## src/rtl/mc_ctrl.sv

```systemverilog
// Multicycle control FSM for the MIPS-subset core: sequences ALU, register file, memory and PC.
// Optional jump support (opcode 000010, state 12) is enabled by defining MC_JUMP_EN.
module mc_ctrl #(
  parameter int unsigned CNT_W = 32
) (
  input  logic             clk,
  input  logic             rst,
  input  logic [31:0]      instr,
  input  logic             zero,
  input  logic             mem_ready,
  output logic             mem_read,
  output logic             mem_write,
  output logic             iord,
  output logic             ir_write,
  output logic             pc_en,
  output logic [1:0]       pc_src,
  output logic             alu_src_a,
  output logic [1:0]       alu_src_b,
  output logic [3:0]       alu_ctrl,
  output logic             reg_write,
  output logic             reg_dst,
  output logic             mem_to_reg,
  output logic             illegal,
  output logic [3:0]       state,
  output logic [CNT_W-1:0] retire_cnt
);

  localparam logic [3:0] S_IDLE   = 4'd0;
  localparam logic [3:0] S_FETCH  = 4'd1;
  localparam logic [3:0] S_DECODE = 4'd2;
  localparam logic [3:0] S_MEMADR = 4'd3;
  localparam logic [3:0] S_MEMRD  = 4'd4;
  localparam logic [3:0] S_MEMWB  = 4'd5;
  localparam logic [3:0] S_MEMWR  = 4'd6;
  localparam logic [3:0] S_EXEC   = 4'd7;
  localparam logic [3:0] S_ALUWB  = 4'd8;
  localparam logic [3:0] S_BRANCH = 4'd9;
  localparam logic [3:0] S_ADDIEX = 4'd10;
  localparam logic [3:0] S_ADDIWB = 4'd11;
`ifdef MC_JUMP_EN
  localparam logic [3:0] S_JUMP   = 4'd12;
  localparam logic [5:0] OP_J     = 6'b000010;
`endif

  localparam logic [5:0] OP_RTYPE = 6'b000000;
  localparam logic [5:0] OP_LW    = 6'b100011;
  localparam logic [5:0] OP_SW    = 6'b101011;
  localparam logic [5:0] OP_BEQ   = 6'b000100;
  localparam logic [5:0] OP_ADDI  = 6'b001000;

  localparam logic [5:0] FN_ADD = 6'b100000;
  localparam logic [5:0] FN_SUB = 6'b100010;
  localparam logic [5:0] FN_AND = 6'b100100;
  localparam logic [5:0] FN_OR  = 6'b100101;
  localparam logic [5:0] FN_SLT = 6'b101010;

  localparam logic [3:0] ALU_AND = 4'b0000;
  localparam logic [3:0] ALU_OR  = 4'b0001;
  localparam logic [3:0] ALU_ADD = 4'b0010;
  localparam logic [3:0] ALU_SUB = 4'b0110;
  localparam logic [3:0] ALU_SLT = 4'b0111;

  logic [3:0] state_q, state_d;
  logic [5:0] opcode, funct;
  logic       funct_ok;
  logic [3:0] rtype_alu;
  logic       pc_write, branch, retire;
  logic       unused_instr;

  assign opcode       = instr[31:26];
  assign funct        = instr[5:0];
  assign unused_instr = ^instr[25:6];
  assign state        = state_q;

  // R-type funct decode; unlisted functs are rejected in DECODE
  always_comb begin
    funct_ok  = 1'b1;
    rtype_alu = ALU_ADD;
    case (funct)
      FN_ADD:  rtype_alu = ALU_ADD;
      FN_SUB:  rtype_alu = ALU_SUB;
      FN_AND:  rtype_alu = ALU_AND;
      FN_OR:   rtype_alu = ALU_OR;
      FN_SLT:  rtype_alu = ALU_SLT;
      default: funct_ok  = 1'b0;
    endcase
  end

  always_ff @(posedge clk) begin
    if (!rst) state_q <= S_IDLE;
    else      state_q <= state_d;
  end

  // Next-state and Moore output decode; retire marks a completing instruction
  always_comb begin
    state_d    = S_IDLE;
    mem_read   = 1'b0;
    mem_write  = 1'b0;
    iord       = 1'b0;
    ir_write   = 1'b0;
    pc_write   = 1'b0;
    branch     = 1'b0;
    pc_src     = 2'b00;
    alu_src_a  = 1'b0;
    alu_src_b  = 2'b00;
    alu_ctrl   = ALU_AND;
    reg_write  = 1'b0;
    reg_dst    = 1'b0;
    mem_to_reg = 1'b0;
    illegal    = 1'b0;
    retire     = 1'b0;
    case (state_q)
      S_IDLE: state_d = S_FETCH;
      S_FETCH: begin
        mem_read  = 1'b1;
        alu_src_b = 2'b01;
        alu_ctrl  = ALU_ADD;
        ir_write  = mem_ready;
        pc_write  = mem_ready;
        state_d   = mem_ready ? S_DECODE : S_FETCH;
      end
      S_DECODE: begin
        alu_src_b = 2'b11;
        alu_ctrl  = ALU_ADD;
        case (opcode)
          OP_RTYPE: begin
            if (funct_ok) begin
              state_d = S_EXEC;
            end else begin
              illegal = 1'b1;
              state_d = S_FETCH;
            end
          end
          OP_LW, OP_SW: state_d = S_MEMADR;
          OP_BEQ:       state_d = S_BRANCH;
          OP_ADDI:      state_d = S_ADDIEX;
`ifdef MC_JUMP_EN
          OP_J:         state_d = S_JUMP;
`endif
          default: begin
            illegal = 1'b1;
            state_d = S_FETCH;
          end
        endcase
      end
      S_MEMADR: begin
        alu_src_a = 1'b1;
        alu_src_b = 2'b10;
        alu_ctrl  = ALU_ADD;
        state_d   = (opcode == OP_SW) ? S_MEMWR : S_MEMRD;
      end
      S_MEMRD: begin
        mem_read = 1'b1;
        iord     = 1'b1;
        state_d  = mem_ready ? S_MEMWB : S_MEMRD;
      end
      S_MEMWB: begin
        reg_write  = 1'b1;
        mem_to_reg = 1'b1;
        retire     = 1'b1;
        state_d    = S_FETCH;
      end
      S_MEMWR: begin
        mem_write = 1'b1;
        iord      = 1'b1;
        retire    = mem_ready;
        state_d   = mem_ready ? S_FETCH : S_MEMWR;
      end
      S_EXEC: begin
        alu_src_a = 1'b1;
        alu_ctrl  = rtype_alu;
        state_d   = S_ALUWB;
      end
      S_ALUWB: begin
        reg_write = 1'b1;
        reg_dst   = 1'b1;
        retire    = 1'b1;
        state_d   = S_FETCH;
      end
      S_BRANCH: begin
        alu_src_a = 1'b1;
        alu_ctrl  = ALU_SUB;
        branch    = 1'b1;
        pc_src    = 2'b01;
        retire    = 1'b1;
        state_d   = S_FETCH;
      end
      S_ADDIEX: begin
        alu_src_a = 1'b1;
        alu_src_b = 2'b10;
        alu_ctrl  = ALU_ADD;
        state_d   = S_ADDIWB;
      end
      S_ADDIWB: begin
        reg_write = 1'b1;
        retire    = 1'b1;
        state_d   = S_FETCH;
      end
`ifdef MC_JUMP_EN
      S_JUMP: begin
        pc_src   = 2'b10;
        pc_write = 1'b1;
        retire   = 1'b1;
        state_d  = S_FETCH;
      end
`endif
      default: state_d = S_IDLE;
    endcase
    pc_en = pc_write | (branch & zero);
  end

  // Retired-instruction counter, wraps naturally
  always_ff @(posedge clk) begin
    if (!rst)        retire_cnt <= '0;
    else if (retire) retire_cnt <= retire_cnt + CNT_W'(1);
  end

endmodule

```

## config.mk

```make
export PLATFORM = ihp-sg13g2
export DESIGN_NAME = mc_ctrl
export DESIGN_NICKNAME = d
export VERILOG_FILES = /design/src/rtl/mc_ctrl.sv
export SDC_FILE = /design/constraint.sdc
export NUM_CORES = 1
export LEC_CHECK = 0
export BUFFER_PORTS_ARGS = -buffer_cell sg13g2_buf_2
export CAP_MARGIN = 20
export CORE_UTILIZATION = 41
export DETAILED_ROUTE_END_ITERATION = 10
export GPL_ROUTABILITY_DRIVEN = 0
export PLACE_DENSITY = 0.69
export SLEW_MARGIN = 10
export SYNTH_ARGS = -nofsm -noshare
export SYNTH_HDL_FRONTEND = slang
export SYNTH_SLANG_ARGS = --single-unit
```

## constraint.sdc

```tcl
create_clock -name clk -period 1.4 [get_ports clk]
set_clock_uncertainty 0.15 [all_clocks]
set_input_delay 0.14 -clock clk [delete_from_list [all_inputs] [get_ports clk]]
set_output_delay 0.14 -clock clk [all_outputs]
set_load 0.005 [all_outputs]
```

=== Yosys cells after proc, flatten, opt, wreduce, memory -nomap -nowiden ===
Index checks and enable logic that the tools add are counted.

* Bits in registers: 36
* Latch bits: 0
* RAM bits: 0
* ROM bits: 0
* Input bits: 36
* Output and inout bits: 54
* Logic and storage cells: 63
* Memories: 0

* Add/sub/neg operators: 1
* Multipliers: 0
* Divide/modulo/power cells: 0
* Magnitude comparators: 0
* Equality and inequality tests: 20
* Shift operators: 0
* Mux-type cells: 25
* Bitwise logic cells: 2
* Reductions and logical operators: 13

{| class="wikitable"
|+ Operators with widths
! operator !! number
|-
| == test 6 bit (second input constant) || 7
|-
| adder 32 x 1 -> 32 bit (second input constant) || 1
|-
| case mux 4 bit (8 select lines) || 1
|-
| == test 4 x 3 -> 1 bit (second input constant) || 4
|-
| == test 4 bit (second input constant) || 4
|-
| case mux 4 bit (4 select lines) || 1
|-
| OR reduction 4 bit || 4
|-
| 2-to-1 mux 1 bit || 14
|-
| case mux 3 bit (4 select lines) || 1
|-
| case mux 4 bit (3 select lines) || 1
|-
| OR reduction 5 bit || 2
|-
| == test 4 x 2 -> 1 bit (second input constant) || 2
|-
| OR reduction 2 bit || 4
|-
| == test 6 x 3 -> 1 bit (second input constant) || 1
|-
| == test 6 x 4 -> 1 bit (second input constant) || 1
|-
| logical NOT 6 bit || 1
|-
| 2-to-1 mux 3 bit || 2
|-
| case mux 2 bit (3 select lines) || 1
|-
| == test 4 x 1 -> 1 bit (second input constant) || 1
|-
| logical NOT 4 bit || 1
|-
| 2-to-1 mux 2 bit || 2
|-
| case mux 1 bit (2 select lines) || 2
|-
| OR reduction 3 bit || 1
|-
| AND 1 bit || 1
|-
| OR 1 bit || 1
|}

=== Logic depth before layout (Yosys ltp) ===
Gate-level depths: netlist of run 1.

* Depth in word-level cells: 6
* Gate-level depth with buffers: 8

=== Worst setup path after synthesis of run 1 ===
No wires, ideal clock.

* Kind: reg2reg
* From: reg state_q[2] (netlist: state[2])
* To: reg retire_cnt[19]
* Setup time: 0.122 ns
* Arrival: 1.119 ns
* Slack: 0.009 ns
* Stages on the path, launching flop included: 8
* Buffers on the path: 2
* Clock period less this slack: 1.391 ns
* Path through: dfrbpq_1 -> nor2b_2 -> nand3_1 -> a21o_1 -> buf_2 -> buf_4 -> nor4_2 -> mux2_1

* Word-level cells in the longest chain between the ends: 3

{| class="wikitable"
|+ RTL lines
! element !! RTL line !! text
|-
| start, declared || 63 || <nowiki>logic [3:0] state_q, state_d;</nowiki>
|-
| start signal, assigned || 91 || <nowiki>else state_q <= state_d;</nowiki>
|-
| == test 4 bit / == test 4 x 3 -> 1 bit (equally long branches) || 112 || <nowiki>case (state_q)</nowiki>
|-
| OR reduction 4 bit (no line) || -- ||
|-
| case mux 1 bit (2 select lines) (*) || 112 ||
|-
| end signal, assigned || 215 || <nowiki>else if (retire) retire_cnt <= retire_cnt + CNT_W'(1);</nowiki>
|-
| end, declared || 25 || <nowiki>output logic [CNT_W-1:0] retire_cnt</nowiki>
|}

Every way passes the cells marked *; elsewhere a longest branch is shown, timed or not.
A chain may end at the register's enable or synchronous reset.

=== Worst setup path in the final report of run 1 ===
* From: reg retire_cnt[18]
* To: reg retire_cnt[31]

* Word-level cells in the longest chain between the ends: 1

{| class="wikitable"
|+ RTL lines
! element !! RTL line
|-
| adder 32 x 1 -> 32 bit || 215
|}

No other way between the ends.

==> results.json, run 1 <==
{
  "status": "completed",
  "hold_slack_ps": 45.5,
  "drv_fanout": 0,
  "yosysTopAreaCell": "dfrbpq_1",
  "dr.pass1.iters": 4,
  "critPathCaptureType": "flip-flop",
  "synthCells": 286,
  "whs_path_depth": 3,
  "hpwl_um": 7420,
  "crit-reg2reg-capture": "retire_cnt[31]",
  "place_worst_setup_slack_ps": -27.3,
  "min_from": "mem_ready",
  "clockBufferDepth": 2,
  "ys_seq_area_share_pct": 41.6,
  "cts_root_buffer": "buf_4",
  "hold_viol_final": 0,
  "io_buffers": 67,
  "taps": 0,
  "dp.cells": 431,
  "slew_headroom_pct": 91.6,
  "core_area_sq_um": 9950,
  "peakVddDrop_mv": 2.89,
  "clkSlewWorstSetupHoldPaths_ps": 40,
  "via_count": 2468,
  "drt_iter0_drc": 131,
  "reg2reg_depth": 7,
  "setup_ws_ps": 16.7,
  "ant_nets": 0,
  "synthesis.area_sq_um": 4240,
  "nNetsFinal": 489,
  "grt_max_degree": 9,
  "h-tree-depth": 3,
  "yosys_warnings": 1,
  "worst_pin_slew_ps": 212,
  "numCtsBuffers": 9,
  "critical_path_class": "flip-flop to flip-flop",
  "antenna_found_initial": 0,
  "p_per_area_nw_per_um2": 343,
  "synthTopCellsByArea": "dfrbpq_1 42%, a21oi_1 6.4%, o21ai_1 6.4%",
  "grt_pass1_wl_um": 14700,
  "layout-drive-gt1-share_pct": 27.5,
  "max_freq_mhz": 723,
  "io_pins": 90,
  "reg2reg_slack_ps": 20,
  "setup_viol_count_final": 0,
  "area_growth_pct": 40.7,
  "cts_tree": "done",
  "power.leakage_nw": 278,
  "final_area_sq_um": 5970,
  "worstReg2RegStart": "retire_cnt[18]",
  "fin_cells": 455,
  "clk_latency_ps": 220,
  "post_drt_wl_per_cell_um": 21.1,
  "n_antenna_cell": 0,
  "route.detailed.drc": 0,
  "overflow": 0,
  "max_cap_viol_count": 0,
  "syn_area_per_cell_sq_um": 14.8,
  "cp-start-kind": "flip-flop",
  "die_h_um": 137,
  "drv_slew": 0,
  "rsz0062_at_grt": "yes",
  "synthDistinctLibCells": 33,
  "critPathRequiredTime_ps": 1350,
  "placementRows": 26,
  "synth_top_area_share_pct": 41.6,
  "hp-class": "input port to flip-flop",
  "period_needed_ps": 1380,
  "layout_worst_path_cycle_share_pct": 98.8,
  "finalWirelength_um": 9610,
  "worst_ep_arrival_time_ps": 1340,
  "grt.total_usage_pct": 6.99,
  "via_per_inst": 5.42,
  "dieArea_sq_um": 18700,
  "initial_core_util_pct": 42.6,
  "cp_max_fo": 8,
  "min_to": "state[0]",
  "cts_sinks": 36,
  "die_width_um": 137,
  "synth_seq_cells": 36,
  "dpl_cell_area_sq_um": 5460,
  "first_global_vias": 2379
}
[layout by cell type (no fill, tap or decap), drive strengths merged, types with 6 or more instances in the layout]
cell type,count
buf,147
and2,10
nor4,6
tiehi,36
a21oi,30
nand4,12
o21ai,30
mux2,10
inv,14
dfrbpq,36
nor3,7
nor2,23
nand2b,7
nand2,18
nand3,14
or3,19
[critical path: stages, from the launching register on]
cell and delay [ps]:
dfrbpq_1 190, nand4_1 170, nor4_2 210, buf_8 140, buf_8 70, nand3_1 90, or3_1 180, a21oi_2 70
[logic make-up (layout without fill, tap and decap cells)]
family                 after synthesis  count (layout)  synth area share, %
AND/OR/NAND/NOR                    137             137                 32.0
XOR/XNOR                             5               5                 1.71
other                                2              38                0.342
buffers and inverters               29             162                 5.13
flip-flops                          36              36                 41.6
AO/OA/AOI/OAI                       67              67                 15.0
multiplexers                        10              10                 4.28
[synth_stat cells]
cell type / count
dfrbpq_1: 36
a21oi_1: 30
o21ai_1: 30
nor2_1: 23
or3_1: 19
nand2_1: 18
nand3_1: 14
nand4_1: 12
buf_1: 11
and2_1: 10
inv_1: 10
mux2_1: 10
nor3_1: 7
buf_2: 6
nand2b_1: 6
or2_1: 5
xnor2_1: 5
nor4_1: 4
a221oi_1: 3
and3_1: 3
and4_1: 3
nor2b_2: 3
a21o_1: 2
a22oi_1: 2
and3_2: 2
buf_4: 2
nand3b_1: 2
nor2b_1: 2
nor4_2: 2
nand2b_2: 1
or4_1: 1
tiehi: 1
tielo: 1
[what timing repair did]
item,4_1_cts,5_1_grt
setup buffers,0,10
setup endpoints to repair,27,37
cloned,0,0
hold buffers,1,0
gates resized for setup,12,35
hold endpoints to repair,1,0
pin swaps,0,20
[registers in the layout, summed over array words and instances (netlist names)]
| name | cells |
|---|---|
| retire_cnt | 32 |
| state | 4 |
[routing by layer]
| metal | wire [um] | part of all wire [%] | global-route usage, % |
|---|---|---|---|
| Metal5 | 0 | 0 | 0 |
| Metal4 | 210 | 2.2 | 0 |
| Metal3 | 4200 | 44 | 10.7 |
| Metal2 | 5200 | 54 | 18.2 |
[worst max path at each step]
stage                   start             end  slack (ps)  cells after the start
2_1_floorplan        state[2]  retire_cnt[19]           9                      7
3_3_place_gp    retire_cnt[3]  retire_cnt[29]           2                      6
3_5_place_dp    retire_cnt[4]  retire_cnt[24]         -30                      6
4_1_cts              state[2]   retire_cnt[7]          10                      7
5_1_grt        retire_cnt[16]  retire_cnt[31]         -60                      7
6_report       retire_cnt[18]  retire_cnt[31]          20                      7
[power breakdown]
| group | internal [W] | switching (W) |
|---|---|---|
| registers | 0.00139 | 0.00000369 |
| logic | 0.0000729 | 0.0000841 |
| clock network | 0.000244 | 0.000248 |
[area by class of cell]
cell class / instances / area [sq um]
Clock inverter: 4 / 21.8
Tie cell: 38 / 276
Sequential cell: 36 / 1770
Fill cell: 574 / 3990
Inverter: 10 / 56.2
Multi-Input combinational cell: 219 / 2320
Timing Repair Buffer: 139 / 1400
Clock buffer: 9 / 131
[stage by stage]
step	power, W	TNS (ps)	util (%)
2_1_floorplan	0.00149	0	-
3_3_place_gp	0.00154	0	54.8
3_5_place_dp	0.00154	-206	54.8
4_1_cts	0.00205	0	56.9
5_1_grt	0.00213	-323	59.9
6_report	0.00205	0	59.9
Power figures use the tool's default switching activity.
==> inputs of run 2 (changes only) <==
--- a/config.mk
+++ b/config.mk
@@ -7,10 +7,12 @@
 export LEC_CHECK = 0
 export BUFFER_PORTS_ARGS = -buffer_cell sg13g2_buf_2
 export CAP_MARGIN = 20
-export CORE_UTILIZATION = 41
+export CELL_PAD_IN_SITES_DETAIL_PLACEMENT = 0
+export CELL_PAD_IN_SITES_GLOBAL_PLACEMENT = 1
+export CORE_UTILIZATION = 35
 export DETAILED_ROUTE_END_ITERATION = 10
 export GPL_ROUTABILITY_DRIVEN = 0
-export PLACE_DENSITY = 0.69
+export PLACE_DENSITY_LB_ADDON = 0.1
 export SLEW_MARGIN = 10
 export SYNTH_ARGS = -nofsm -noshare
 export SYNTH_HDL_FRONTEND = slang
==> run 2 against run 1 <==
  * The flow now finishes with violations (negative setup slack)
  * Power is 0.34% lower
  * Global-route usage down 0.59 points
  * Worst setup slack worse by 54 ps
  * Combinational power fell by 5%
  * Cell count unchanged
  * Cell area down 1.1%
  * Largest power group unchanged
==> results.json, run 2 (synthesis gave the netlist of run 1 again) <==
{
  "hp-class": "input port to flip-flop",
  "first_global_vias": 2538,
  "io_pins": 90,
  "ant_nets": 0,
  "hold_viol_final": 0,
  "route.detailed.drc": 0,
  "dp.cells": 425,
  "slew_headroom_pct": 90.7,
  "drv_slew": 0,
  "fin_cells": 455,
  "status": "complete, but fails checks",
  "hpwl_um": 7550,
  "regMostFlops": "retire_cnt",
  "largest_register_ffs": 32,
  "placementRows": 28,
  "peakVddDrop_mv": 3.71,
  "core_area_sq_um": 11600,
  "period_needed_ps": 1440,
  "final_cell_mix": "72 x buf_2, 52 x buf_1, 36 x tiehi",
  "cts_sinks": 36,
  "cp_cell_sequence": "nor2b_2 -> nand3_1 -> a21o_2 -> buf_8 -> buf_2 -> or3_1 -> a21oi_1",
  "nNetsFinal": 489,
  "die_h_um": 145,
  "max_cap_viol_count": 0,
  "cts_root_buffer": "buf_4",
  "cts_tree": "done",
  "taps": 0,
  "p_per_area_nw_per_um2": 346,
  "drt_iter0_drc": 103,
  "critPathRequiredTime_ps": 1350,
  "setup_ws_ps": -37.1,
  "antenna_found_initial": 0,
  "rsz0062_at_grt": "yes",
  "worst_pin_slew_ps": 234,
  "critPathSlowestCell": "a21o_2",
  "clockBufferDepth": 2,
  "grt.total_usage_pct": 6.41,
  "via_per_inst": 5.36,
  "dr.pass1.iters": 4,
  "via_count": 2437,
  "area_growth_pct": 39.2,
  "power.leakage_nw": 380,
  "io_buffers": 67,
  "critPathCaptureType": "flip-flop",
  "drv_fanout": 0,
  "grt_max_degree": 9,
  "cpPeakStageDelay_ps": 210,
  "worst_ep_arrival_time_ps": 1380,
  "grt_pass1_wl_um": 15700,
  "die_width_um": 145,
  "numCtsBuffers": 9,
  "dieArea_sq_um": 21000,
  "cp_max_fo": 8,
  "finalWirelength_um": 9860,
  "initial_core_util_pct": 36.6,
  "n_antenna_cell": 0,
  "critical_path_class": "flip-flop to flip-flop",
  "overflow": 0,
  "final_common_cell": "buf_2",
  "h-tree-depth": 3,
  "layout_worst_path_cycle_share_pct": 103,
  "max_freq_mhz": 696,
  "layout-drive-gt1-share_pct": 26.2,
  "p_total_w": 0.00204,
  "cp-start-kind": "flip-flop",
  "violations": "negative setup slack",
  "clkSlewWorstSetupHoldPaths_ps": 40,
  "clk_latency_ps": 220,
  "post_drt_wl_per_cell_um": 21.7,
  "setup_viol_count_final": 10
}
[run 2: changes by cell type in the layout (fill, tap and decap cells not counted), moves of 2 or more]
cell,change
a21oi_1,+4
dfrbpq_1,-3
a21oi_2,-4
buf_2,-2
buf_4,+5
buf_1,+3
buf_8,-7
dfrbpq_2,+3
[run 2: worst paths after layout]
kind | start | endpoint | slack (ps) | cells after the start
worst max register to register | state[2] | retire_cnt[11] | -40 | 7
worst min register to register | retire_cnt[31] | retire_cnt[31] | 180 | 2
worst min-delay path | mem_ready | state[0] | 60 | 3
worst max-delay path | state[2] | retire_cnt[11] | -40 | 7
[run 2: repair_timing]
action | in CTS | in global routing
gates resized for setup | 10 | 28
pin swaps | 7 | 18
hold buffers | 1 | 0
setup buffers | 5 | 11
endpoints found under the hold margin | 1 | 0
endpoints found under the setup margin | 16 | 32
[run 2: critical path: cells and delay by family (launching register included)]
kind,cells,cell delay (ps)
AOI/OAI and AO/OA,2,280
buffers and inverters,2,200
DFF,1,190
and+or+nand+nor,3,480
[run 2: through the flow]
step	TNS [ps]	util (%)	worst slack, ps	area, sq um	hold WS [ps]
floorplan	0	-	8.96	4500	148
global placement	0	46.6	3.47	5400	159
detailed placement	-18.6	46.6	-10.2	5400	172
CTS	0	48.7	3.02	5640	44.7
global route	-2020	50.9	-132	5900	62.9
finish	-166	50.9	-37.1	5900	59.1
[run 2: power breakdown]
part | internal [W] | switching (W)
Combinational | 0.0000660 | 0.0000826
Sequential | 0.00139 | 0.00000385
Clock | 0.000244 | 0.000249
[run 2: final cells by class]
type,count,area (sq um)
multi-input combinational,219,2290
sequential,36,1770
clock inverter,4,21.8
clock buffer,9,131
inverter,10,54.4
tie,38,276
timing repair buffer,139,1350
fill,715,5680
[run 2: layer usage]
layer | up-vias | GRT usage [%] | routed length, um
Metal3 | 18 | 10.2 | 4220
Metal2 | 1073 | 16.2 | 5580
Metal1 | 1346 | - | -
Metal5 | - | 0 | 0
Metal4 | 0 | 0 | 55
